--- config.mk ---
export PLATFORM = asap7
export DESIGN_NAME = mm_seq_ctrl
export DESIGN_NICKNAME = d
export VERILOG_FILES = /design/src/rtl/mm_seq_ctrl.sv
export SDC_FILE = /design/constraint.sdc
export NUM_CORES = 1
export LEC_CHECK = 0
export BUFFER_PORTS_ARGS = -buffer_cell BUFx2_ASAP7_75t_R
export CORE_MARGIN = 1
export CORE_UTILIZATION = 25
export CORNER = BC
export CTS_BUF_LIST = BUFx8_ASAP7_75t_R BUFx16f_ASAP7_75t_R
export DETAILED_ROUTE_END_ITERATION = 12
export SLEW_MARGIN = 20
export SYNTH_ARGS = -nofsm -noshare
export SYNTH_HDL_FRONTEND = slang
export SYNTH_SLANG_ARGS = --single-unit
--- constraint.sdc ---
# times in ps, capacitances in fF
create_clock -name clk -period 270 [get_ports clk]
set_input_delay 27 -clock clk [delete_from_list [all_inputs] [get_ports clk]]
set_output_delay 27 -clock clk [all_outputs]
set_load 0.5 [all_outputs]
--- src/rtl/mm_seq_ctrl.sv ---
// Address/strobe sequencer for a row-by-row matrix-vector multiply P = A*x.
// Optional macro MM_SEQ_CTRL_PIPE_EN adds a result_en/addr_P stage and a FLUSH state.
module mm_seq_ctrl #(
    parameter int ROWS   = 4,
    parameter int COLS   = 4,
    parameter int ADDR_W = 4
) (
    input  logic              clk,
    input  logic              rst,
    input  logic              Start,
    output logic              result_en,
    output logic              control,
    output logic [ADDR_W-1:0] addr_x,
    output logic [ADDR_W-1:0] addr_A,
    output logic [ADDR_W-1:0] addr_P,
    output logic              busy,
    output logic              done
);

    localparam int IW = (ROWS > 1) ? $clog2(ROWS) : 1;
    localparam int JW = (COLS > 1) ? $clog2(COLS) : 1;
    localparam logic [IW-1:0] I_LAST = IW'(ROWS - 1);
    localparam logic [JW-1:0] J_LAST = JW'(COLS - 1);

    if (ROWS < 1 || ROWS > 16 || COLS < 1 || COLS > 16) begin : g_bad_dims
        $error("mm_seq_ctrl: ROWS and COLS must be in 1..16");
    end
    if (ROWS * COLS > 2 ** ADDR_W) begin : g_bad_addr
        $error("mm_seq_ctrl: ROWS*COLS does not fit in ADDR_W bits");
    end

    typedef enum logic [1:0] {S_IDLE, S_CALC, S_FLUSH, S_DONE} state_t;

`ifdef MM_SEQ_CTRL_PIPE_EN
    localparam state_t S_AFTER_CALC = S_FLUSH;
`else
    localparam state_t S_AFTER_CALC = S_DONE;
`endif

    state_t            state_q, state_d;
    logic [IW-1:0]     i_q, i_d;
    logic [JW-1:0]     j_q, j_d;
    logic [ADDR_W-1:0] a_q, a_d;

    logic              res_q, res_d;
    logic              control_q, control_d;
    logic [ADDR_W-1:0] addr_x_q, addr_x_d;
    logic [ADDR_W-1:0] addr_a_q, addr_a_d;
    logic [ADDR_W-1:0] pidx_q, pidx_d;
    logic              busy_q, busy_d;
    logic              done_q, done_d;

    // State register; every output is a flop so it lines up with state_q.
    always_ff @(posedge clk) begin
        if (rst) begin
            state_q   <= S_IDLE;
            i_q       <= '0;
            j_q       <= '0;
            a_q       <= '0;
            res_q     <= 1'b0;
            control_q <= 1'b0;
            addr_x_q  <= '0;
            addr_a_q  <= '0;
            pidx_q    <= '0;
            busy_q    <= 1'b0;
            done_q    <= 1'b0;
        end else begin
            state_q   <= state_d;
            i_q       <= i_d;
            j_q       <= j_d;
            a_q       <= a_d;
            res_q     <= res_d;
            control_q <= control_d;
            addr_x_q  <= addr_x_d;
            addr_a_q  <= addr_a_d;
            pidx_q    <= pidx_d;
            busy_q    <= busy_d;
            done_q    <= done_d;
        end
    end

    // Next state and counters; the linear A index is a running counter so it
    // never needs a multiplier and always equals i*COLS+j.
    always_comb begin
        state_d = state_q;
        i_d     = i_q;
        j_d     = j_q;
        a_d     = a_q;
        unique case (state_q)
            S_IDLE: begin
                if (Start) begin
                    state_d = S_CALC;
                    i_d     = '0;
                    j_d     = '0;
                    a_d     = '0;
                end
            end
            S_CALC: begin
                if (j_q == J_LAST) begin
                    if (i_q == I_LAST) begin
                        state_d = S_AFTER_CALC;
                    end else begin
                        i_d = i_q + 1'b1;
                        j_d = '0;
                        a_d = a_q + 1'b1;
                    end
                end else begin
                    j_d = j_q + 1'b1;
                    a_d = a_q + 1'b1;
                end
            end
            S_FLUSH: state_d = S_DONE;
            S_DONE:  state_d = S_IDLE;
            default: state_d = S_IDLE;
        endcase
    end

    // Output values for the cycle that state_d/i_d/j_d describe.
    always_comb begin
        control_d = 1'b0;
        addr_x_d  = '0;
        addr_a_d  = '0;
        res_d     = 1'b0;
        pidx_d    = pidx_q;
        busy_d    = (state_d == S_CALC) || (state_d == S_FLUSH);
        done_d    = (state_d == S_DONE);
        if (state_d == S_CALC) begin
            control_d = (j_d == '0);
            addr_x_d  = ADDR_W'(j_d);
            addr_a_d  = a_d;
            res_d     = (j_d == J_LAST);
            if (j_d == J_LAST) pidx_d = ADDR_W'(i_d);
        end
    end

`ifdef MM_SEQ_CTRL_PIPE_EN
    logic              res_p_q, res_p_d;
    logic [ADDR_W-1:0] addr_p_q, addr_p_d;

    always_comb begin
        res_p_d  = res_q;
        addr_p_d = res_q ? pidx_q : addr_p_q;
    end

    always_ff @(posedge clk) begin
        if (rst) begin
            res_p_q  <= 1'b0;
            addr_p_q <= '0;
        end else begin
            res_p_q  <= res_p_d;
            addr_p_q <= addr_p_d;
        end
    end

    assign result_en = res_p_q;
    assign addr_P    = addr_p_q;
`else
    assign result_en = res_q;
    assign addr_P    = pidx_q;
`endif

    assign control = control_q;
    assign addr_x  = addr_x_q;
    assign addr_A  = addr_a_q;
    assign busy    = busy_q;
    assign done    = done_q;

endmodule

Word level (Yosys, flattened, before mapping)
Index checks and enable logic that the tools add are counted.

cells by class
  add/sub/neg operators = 3
  equal/unequal tests = 9
  multiplexer cells = 16
  bitwise operators = 1
  reduce and logical (&&, ||, !) cells = 5

operators with widths
  cell                                                  number
  2-to-1 mux 2 bit                                      9
  equality test 2 bit (second input constant)           7
  2-to-1 mux 4 bit                                      3
  case mux 2 bit (2 select lines)                       2
  case mux 2 bit (4 select lines)                       1
  case mux 4 bit (2 select lines)                       1
  adder 2 x 1 -> 2 bit (second input constant)          2
  adder 4 x 1 -> 4 bit (second input constant)          1
  equality test 2 x 1 -> 1 bit (second input constant)  2
  logical NOT 2 bit                                     2
  AND reduction 2 bit                                   1
  OR reduction 2 bit                                    1
  logical OR 1 bit                                      1
  NOT 1 bit                                             1

storage, ports and cells
  register bits after elaboration = 24
  bits of input ports = 3
  output and inout port bits = 16

Depth between registers and ports, before layout
Gate-level depths: netlist (run 1).

  depth after elaboration = 7
  depth in mapped cells = 5

Least setup slack after synthesis (run 1)
No wires, ideal clock.

  path type = reg2reg
  start = register j_q[0]
  end = register addr_a_q[1], in the netlist addr_A[1]
  data arrival time = 148.4 ps
  required time = 254.6 ps
  setup slack = 106.2 ps
  stages on the path, launching flop included = 5
  path buffers = 0
  period minus slack after synthesis = 163.8 ps
  cell sequence = DFFHQNx1 -> OR4x2 -> NAND3x1 -> OR3x1 -> AND4x1

on the way
  word-level cells in the longest chain between the ends = 6
  elaborated cells on any way between the ends = 8
  classes of those cells = eq/ne: 2; mux: 4; bitwise: 1; reduce/logical: 1

ends and longest elaborated chain
  item                             RTL line  text
  start, declared                  42        logic [JW-1:0] j_q, j_d;
  start signal, assigned           70        j_q <= j_d;
  equality test 2 bit (*)          99        if (j_q == J_LAST) begin
  2-to-1 mux 2 bit                 99
  case mux 2 bit (4 select lines)  89        unique case (state_q)
  equality test 2 x 1 -> 1 bit     127       if (state_d == S_CALC) begin
  NOT 1 bit (no line)              n/a
  OR reduction 2 bit (no line)     n/a
  end signal, assigned             75        addr_a_q <= addr_a_d;
  end, declared                    48        logic [ADDR_W-1:0] addr_a_q, addr_a_d;

Every way passes the cells marked *; elsewhere a longest branch is shown, timed or not.
A chain may end at the register's enable or synchronous reset.

Worst setup path after layout (run 1)
  start = register state_q[0]
  end = register control_q, in the netlist control

on the way
  word-level cells in the longest chain between the ends = 6
  elaborated cells on any way between the ends = 13
  classes of those cells = eq/ne: 4; mux: 5; bitwise: 1; reduce/logical: 3

ends and longest elaborated chain
  item                             RTL line  text
  start, declared                  40        state_t state_q, state_d;
  start signal, assigned           68        state_q <= state_d;
  2-to-1 mux 2 bit                 100       if (i_q == I_LAST) begin
  2-to-1 mux 2 bit                 99
  case mux 2 bit (4 select lines)  89
  equality test 2 x 1 -> 1 bit     127
  NOT 1 bit (no line)              n/a
  OR reduction 2 bit (no line)     n/a
  end signal, assigned             73        control_q <= control_d;
  end, declared                    46        logic control_q, control_d;

Several ways; a longest one is shown, not always the timed one.

==> metrics.txt, run 1 <==
clock root cell=BUFx8; number of DRC markers in iteration 0=29; Die Span X=9.42 um; library cells used by synthesis=33; Die Ht=9.42 um; Yosys reg bits=21; Max Root-Sink Buffers=2; Yosys top cell area share=44.5%; worst min-delay path category=in2reg; first-pass GRT wire length=360 um; final count of hold timing violations=0; number of port buffers=14; RePlAce Congestion=0.478; Slew HR=80.2%; fin crit share=68.2%; worst skew pair latency=34 ps; share of cells above drive strength 1=29.7%; Sink Count=21; nets=122; area grow syn2layout=19.1%; clk slew on worst S/H paths=12 ps; Slowest cell on crit path=DFFHQNx1; DR vias/cell=4.83; Fmax=5430 MHz; CP Capture Type=flop; CP max FO=12; DP Worst Slack=80.6 ps; main area contributors after synthesis=DFFHQNx1 (45%), NOR3x1 (5.8%), INVx1 (5.7%); First-pass DRT Iterations=2; Synth Cell Area=13.7 sq um; final setup margin=86.0 ps; core region area=53.5 sq um; cell count after synthesis=105; grt total ovfl=0; YS warnings=1; sequential cell area=6.12 sq um; Crit Path Class=reg2reg; Critical Path Most Common Cell=AND3x2; area of the multi-input gates=5.98 sq um; fill cell count=259; Main synth FF type=DFFHQNx1; required time worst endpoint=298 ps; CP startpoint kind=flop; most area-hungry cell type in the Yosys netlist=DFFHQNx1; vias in the first global route=820; Clock Skew=1.39 ps; cell with the most instances after synthesis=DFFHQNx1; VDD IR max=2320 uV; Least-Margin Pin Slew=63.5 ps; Max Cap Viol=0; worst path cell trace=INVx1, AND3x2, OAI21x1, INVx4, AND3x2; Leak=8.86 nW; Max stage delay on crit path=61 ps; run status=finished, final reports clean; Routed WL per cell=1.20 um; fraction of registers with async set or reset after synthesis=0%; hold_buf cts=0; H-tree levels=1; Post-DP HPWL=163 um; pwr dens=14,400 nW/um^2; Mapped Avg Cell Area=0.131 sq um; unrepaired setup endpoints after global routing=no; critical path data arrival time=212 ps; largest net degree at the start of global routing=13; IO Count=19; effective utilization at floorplan=25.7%; CTS tree=built; most frequent cells after synthesis=DFFHQNx1 (21), INVx1 (18), NOR2x1 (9); Total GRT Usage=3.13%; Worst Hold Depth=2; CTS Buf Count=3; Setup-failing EPs final=0; setup bufs post-CTS=0; DRT Wirelength=206 um; setup TNS=0 ps; fin crit period=184 ps; die area=88.6 sq um; # rows=27; Worst Reg-to-Reg Cells=5; pins over their slew limit=0; n_diodes=0; Vias=831; # DRC=0; sequential share of the synthesized area=44.5%; Final ANT Viol Nets=0; cts repair resizes=0
report_power, final:
| group | total, mW | internal (mW) | switching (mW) | leakage [nW] |
|---|---|---|---|---|
| Clock | 0.0884 | 0.0513 | 0.0371 | 0.473 |
| Combinational | 0.0205 | 0.00891 | 0.0116 | 4.95 |
| Sequential | 0.126 | 0.122 | 0.00417 | 3.44 |
| Total | 0.235 | 0.182 | 0.0529 | 8.86 |
kinds of logic after synthesis:
group	count (synthesis)	synth area share [%]
simple gates	38	28.8
buf+inv	28	11.7
flops	21	44.5
compound gates	17	14.6
other cells	1	0.318
path summary, 6_finish.rpt:
check / startpoint / to / slack [ps]
worst max-delay path: state_q[0] / control / 86
worst max register to register: state_q[0] / control / 86
worst min-delay path: rst / state_q[1] / 13
worst min register to register: addr_P[1] / addr_P[1] / 49
metal layers:
layer  part of all wire, %  track usage (%)  routed length, um
M5                     3.9             1.36                  8
M6                       0                0                  0
M4                      11             1.91                 22
M3                      45             5.81                 92
M7                       0                0                  0
M2                      40             6.28                 82
layout by cell type, fill, tap and decap left out, types with 3 or more instances in the layout:
master,n
AND3x1,3
BUFx2,14
OA21x2,6
OR3x1,4
NOR2x1,9
BUFx8,3
AND4x1,4
NOR3x1,5
INVx1,19
DFFHQNx1,21
TIELOx1,4
flip-flops by register name (all words and copies together) (netlist names):
register   count
a_q            4
addr_A         4
addr_P         2
addr_x         2
busy           1
control        1
i_q            2
j_q            2
result_en      1
state_q        2
critical path: cells and delay by family (launching register included):
kind,cells,cell delay [ps]
flops,1,61
simple gates,2,50
buf+inv,2,45
compound gates,1,20
layout make-up:
| type | instances | area share [%] |
|---|---|---|
| clock inverter | 1 | 0.267 |
| multi-input combinational | 55 | 36.5 |
| sequential | 21 | 37.4 |
| inverter | 20 | 5.70 |
| tap | 54 | 9.62 |
| tie | 4 | 1.07 |
| clock buffer | 3 | 3.21 |
| timing repair buffer | 14 | 6.23 |
metrics by stage:
stage	power [mW]	area, sq um	hold slack, ps	std cells	utilization (%)
floorplan	0.149	13.9	45.8	108	-
global placement	0.150	15.8	46.9	168	29.5
detailed placement	0.150	15.8	47.5	168	29.5
CTS	0.236	16.4	13.2	172	30.6
global route	0.241	16.4	14.5	172	30.6
finish	0.235	16.4	12.9	172	30.6
No activity file was read; power rests on OpenSTA's default activity.
==> inputs of run 2 (changes only) <==
--- a/config.mk
+++ b/config.mk
@@ -5,6 +5,7 @@
 export SDC_FILE = /design/constraint.sdc
 export NUM_CORES = 1
 export LEC_CHECK = 0
+export ABC_AREA = 1
 export BUFFER_PORTS_ARGS = -buffer_cell BUFx2_ASAP7_75t_R
 export CORE_MARGIN = 1
 export CORE_UTILIZATION = 25
==> constraint.sdc (replaced) <==
# times in ps, capacitances in fF
create_clock -name clk -period 190 [get_ports clk]
set_input_delay 19 -clock clk [delete_from_list [all_inputs] [get_ports clk]]
set_output_delay 19 -clock clk [all_outputs]
set_load 0.5 [all_outputs]
==> metrics.txt, run 2 <==
run status=finished, final reports clean; core region area=58.0 sq um; Net Switching=89.9 uW; pwr dens=21,500 nW/um^2; fraction of registers with async set or reset after synthesis=0%; First-pass DRT Iterations=3; effective utilization at floorplan=25.6%; critical path data arrival time=202 ps; most common cell after layout, fill and taps aside=INVx1; setup bufs post-CTS=0; worst skew pair latency=35 ps; pins over their slew limit=0; Logic pwr share=11.1%; clk slew on worst S/H paths=13 ps; Total Power=399 uW; # DRC=0; CP startpoint kind=flop; sequential share of the synthesized area=41.3%; Least-Margin Pin Slew=40.9 ps; final std cells w/o fill=195; Die Span X=9.71 um; worst path cell trace=INVx4, NAND2x1, NOR2x1, NAND2x1, NAND2x1, NAND2x1, OAI21x1, AOI21x1; DR vias/cell=4.36; Slowest cell on crit path=DFFHQNx1; fin crit period=177 ps; WL M2=93 um; vias in the first global route=844; largest net degree at the start of global routing=14; CP max FO=5; Max stage delay on crit path=50 ps; number of DRC markers in iteration 0=8; Synth Cell Area=14.8 sq um; placed inst area=17.7 sq um; IO Count=19; most area-hungry cell type in the Yosys netlist=DFFHQNx1; cell count along the critical path=8; Setup-failing EPs final=0; placed insts=191; Fmax=5660 MHz; Worst R2R Start=state_q[0]; startpoint of the worst hold path=rst; Worst Reg-to-Reg Cells=8; Crit Path Class=reg2reg; CP Capture Type=flop; unrepaired setup endpoints after global routing=no; Switching Share=22.5%; clock root cell=BUFx8; die area=94.2 sq um; cell with the most instances after synthesis=INVx1; cell count after synthesis=117; grt total ovfl=0; Worst Hold Depth=2; Max Cap Viol=0; final setup margin=13.5 ps; share of cells above drive strength 1=28.8%; RePlAce Congestion=0.503; Post-DP HPWL=175 um; DR WL M4=9 um; required time worst endpoint=215 ps; hold_buf cts=0; # rows=28; Clock Skew=1.95 ps; n_diodes=0; Yosys reg bits=21; Routed WL per cell=1.07 um; Yosys top cell area share=41.3%; main area contributors after synthesis=DFFHQNx1 (41%), NAND2x1 (7.7%), NOR2x1 (7.1%); worst reg-to-reg setup slack=13 ps; commonest cells after routing, fill and taps aside=INVx1 (22), DFFHQNx1 (21), BUFx2 (14), NAND2x1 (13), NOR2x1 (12); CTS Buf Count=3; Sink Count=21; area grow syn2layout=25.2%; first-pass GRT wire length=355 um; VDD IR max=4050 uV; DRT Wirelength=209 um; Total GRT Usage=2.90%; Buffers & Inverters on Critical Path=1; hold slack=1.33 ps; Clk pwr share=44.9%; Final Instance Area=18.6 sq um; Mapped Avg Cell Area=0.127 sq um; number of port buffers=14; cts repair resizes=0; worst reg2reg endpoint=addr_P[1]; Max Root-Sink Buffers=2; Vias=850; most frequent cells after synthesis=INVx1 (22), DFFHQNx1 (21), NAND2x1 (13); library cells used by synthesis=23; Reg power frac=44.1%; YS warnings=1; worst min-delay path category=in2reg; DP Worst Slack=12.5 ps; final count of hold timing violations=0; Crit path max-delay family=simple AND/OR/NAND/NOR gates; Final ANT Viol Nets=0; Die Ht=9.71 um; Hold Path Sink=addr_P[0]; Critical Path Most Common Cell=NAND2x1; Leak=10.9 nW; setup TNS=0 ps; Layout Utilization=32.1%; CTS tree=built; DR WL M3=99 um; fin crit share=92.9%; Main synth FF type=DFFHQNx1; nets=143; internal power=309 uW; H-tree levels=1; Slew HR=87.2%
==> run 2: changes by cell type after synthesis, sizes merged, moves of 5 or more <==
cell,delta
AND2,+6
OR3,-5
NAND2,+13
OA21,-6
OAI21,+5
==> run 2: cell families after synthesis <==
| family | after synthesis | synth area share [%] |
|---|---|---|
| XOR/XNOR | 1 | 1.08 |
| flip-flops | 21 | 41.3 |
| AO/OA/AOI/OAI | 18 | 14.9 |
| buffers and inverters | 30 | 11.0 |
| AND/OR/NAND/NOR | 46 | 31.4 |
| other | 1 | 0.295 |
==> run 2: cell type report <==
class,count,area (sq um)
sequential,21,6.12
inverter,24,1.14
clock buffer,4,0.846
multi-input combinational,65,7.04
timing repair buffer,21,1.63
tie,4,0.175
tap,56,1.63
fill,265,39.4
==> run 2: how the worst max path moves through the flow <==
| stage | start | endpoint | slack, ps |
|---|---|---|---|
| after CTS | state_q[0] | addr_P[0] | 13 |
| after detailed placement | state_q[0] | addr_P[0] | 12 |
| after global routing | state_q[0] | addr_P[1] | 5 |
| after floorplan | state_q[0] | addr_P[0] | 10 |
| after global placement | state_q[0] | addr_P[0] | 14 |
| final | state_q[0] | addr_P[1] | 13 |
==> run 2: per-layer routing <==
| metal | up-vias | global-route usage, % | share of wire [%] |
|---|---|---|---|
| M7 | - | 0 | 0 |
| M1 | 391 | - | - |
| M5 | 0 | 1.23 | 3.3 |
| M3 | 21 | 5.44 | 47 |
| M6 | 0 | 0 | 0 |
| M2 | 428 | 6.36 | 44 |
| M4 | 10 | 1.14 | 4.3 |
==> run 2: power groups by stage <==
stage | sequential, mW | combinational [mW] | clock [mW]
floorplan | 0.181 | 0.0363 | 0
detailed placement | 0.181 | 0.0445 | 0
global placement | 0.181 | 0.0445 | 0
global route | 0.176 | 0.0464 | 0.185
CTS | 0.176 | 0.0445 | 0.181
finish | 0.176 | 0.0441 | 0.179
==> inputs of run 3 (changes only) <==
==> constraint.sdc (replaced) <==
# times in ps, capacitances in fF
create_clock -name clk -period 140 [get_ports clk]
set_input_delay 14 -clock clk [delete_from_list [all_inputs] [get_ports clk]]
set_output_delay 14 -clock clk [all_outputs]
set_load 0.5 [all_outputs]
==> metrics.txt, run 3 (same netlist as run 2, synthesis figures left out) <==
nets=162; effective utilization at floorplan=25.6%; Max Root-Sink Buffers=2; worst path cell trace=NAND2x2, NOR2x1, NAND2x1, NAND2x1, NAND2x1, OAI21x1, AOI21x1; Max Cap Viol=0; failing checks=setup timing; vias in the first global route=951; fill cell count=275; WL M2=87 um; Critical Path Most Common Cell=NAND2x1; largest net degree at the start of global routing=14; Least-Margin Pin Slew=46.6 ps; Switching Share=22.6%; DRT Wirelength=232 um; setup TNS=-105 ps; DR WL M3=122 um; Sink Count=21; Slowest cell on crit path=DFFHQNx2; number of DRC markers in iteration 0=20; Fmax=6660 MHz; DP Worst Slack=-19.8 ps; commonest cells after routing, fill and taps aside=BUFx3 (22), INVx1 (20), DFFHQNx1 (19), BUFx2 (14); n_diodes=0; pwr dens=26,500 nW/um^2; Reg power frac=42.5%; Total GRT Usage=3.29%; Slew HR=85.4%; Clk pwr share=43.0%; share of cells above drive strength 1=44.9%; Net Switching=127 uW; CP startpoint kind=flop; fin crit share=107%; core region area=58.0 sq um; DR WL M4=12 um; fin crit period=150 ps; RePlAce Congestion=0.513; clk slew on worst S/H paths=14 ps; critical path data arrival time=177 ps; CTS tree=built; worst skew pair latency=35 ps; Vias=931; Max stage delay on crit path=53 ps; Crit Path Class=reg2reg; Die Span X=9.71 um; Final ANT Viol Nets=0; Max Used Layer=M5; final setup margin=-10.2 ps; Post-DP HPWL=192 um; Die Ht=9.71 um; unrepaired setup endpoints after global routing=yes; grt total ovfl=0; CTS Buf Count=3; number of port buffers=14; Routed WL per cell=1.08 um; VDD IR max=5090 uV; DR vias/cell=4.35; run status=finished with violations; die area=94.2 sq um; IO Count=19; area grow syn2layout=42.7%; CP Capture Type=flop; most common cell after layout, fill and taps aside=BUFx3; first-pass GRT wire length=401 um; Logic pwr share=14.5%; clock root cell=BUFx8; internal power=434 uW; final count of hold timing violations=0; CP max FO=4; Setup-failing EPs final=17; Leak=14.0 nW; pins over their slew limit=0; First-pass DRT Iterations=3; required time worst endpoint=167 ps; worst min-delay path category=in2reg; H-tree levels=1; # rows=28; # DRC=0; Clock Skew=2.59 ps
==> run 3: what timing repair did <==
item	CTS	global route
resized for setup	7	5
setup endpoints to repair	20	20
hold endpoints to repair	3	0
pin swaps	12	12
setup buffers	4	1
hold buffers	1	0
==> run 3: critical path: cells and delay by family (launching register included) <==
family / cells / cell delay, ps
and+or+nand+nor: 5 / 70
DFF: 1 / 53
AOI/OAI and AO/OA: 2 / 19
==> run 3: worst paths after layout <==
kind	from	endpoint	slack [ps]	cells past startpoint
worst max register to register	state_q[1]	addr_P[1]	-10	7
worst min register to register	addr_P[0]	addr_P[0]	44	3
worst max-delay path	state_q[1]	addr_P[1]	-10	7
worst min-delay path	rst	addr_P[0]	3	3
==> run 3: metrics by stage <==
step	utilization [%]	instance area, sq um	total power [mW]	cells	hold slack [ps]
floorplan	-	15.4	0.297	120	25.5
global placement	33.6	19.5	0.319	205	29.2
detailed placement	33.6	19.5	0.319	205	29.2
CTS	36.0	20.9	0.561	213	4.07
global route	36.5	21.2	0.574	214	4.81
finish	36.5	21.2	0.561	214	2.69
==> run 3: per-layer routing <==
metal  up-vias  track usage, %
M6           0               0
M7           -               0
M5           0            1.45
M3          24            7.22
M1         429               -
M2         465            5.97
M4          13            1.27
==> run 3: cell type report <==
cell class                      count  area (sq um)  share of cell area [%]
Clock buffer                        4         0.846                    3.99
Sequential cell                    21          6.15                    29.0
Timing Repair Buffer               40          3.53                    16.7
Tap cell                           56          1.63                    7.71
Inverter                           24          1.17                    5.51
Multi-Input combinational cell     65          7.68                    36.3
Tie cell                            4         0.175                   0.826
==> run 3: power by group through the flow <==
| stage | clock network [mW] | logic (mW) | registers [mW] |
|---|---|---|---|
| after floorplan | 0 | 0.0506 | 0.246 |
| final | 0.241 | 0.0813 | 0.239 |
| after detailed placement | 0 | 0.0730 | 0.246 |
| after global routing | 0.249 | 0.0852 | 0.239 |
| after CTS | 0.244 | 0.0781 | 0.239 |
| after global placement | 0 | 0.0730 | 0.246 |
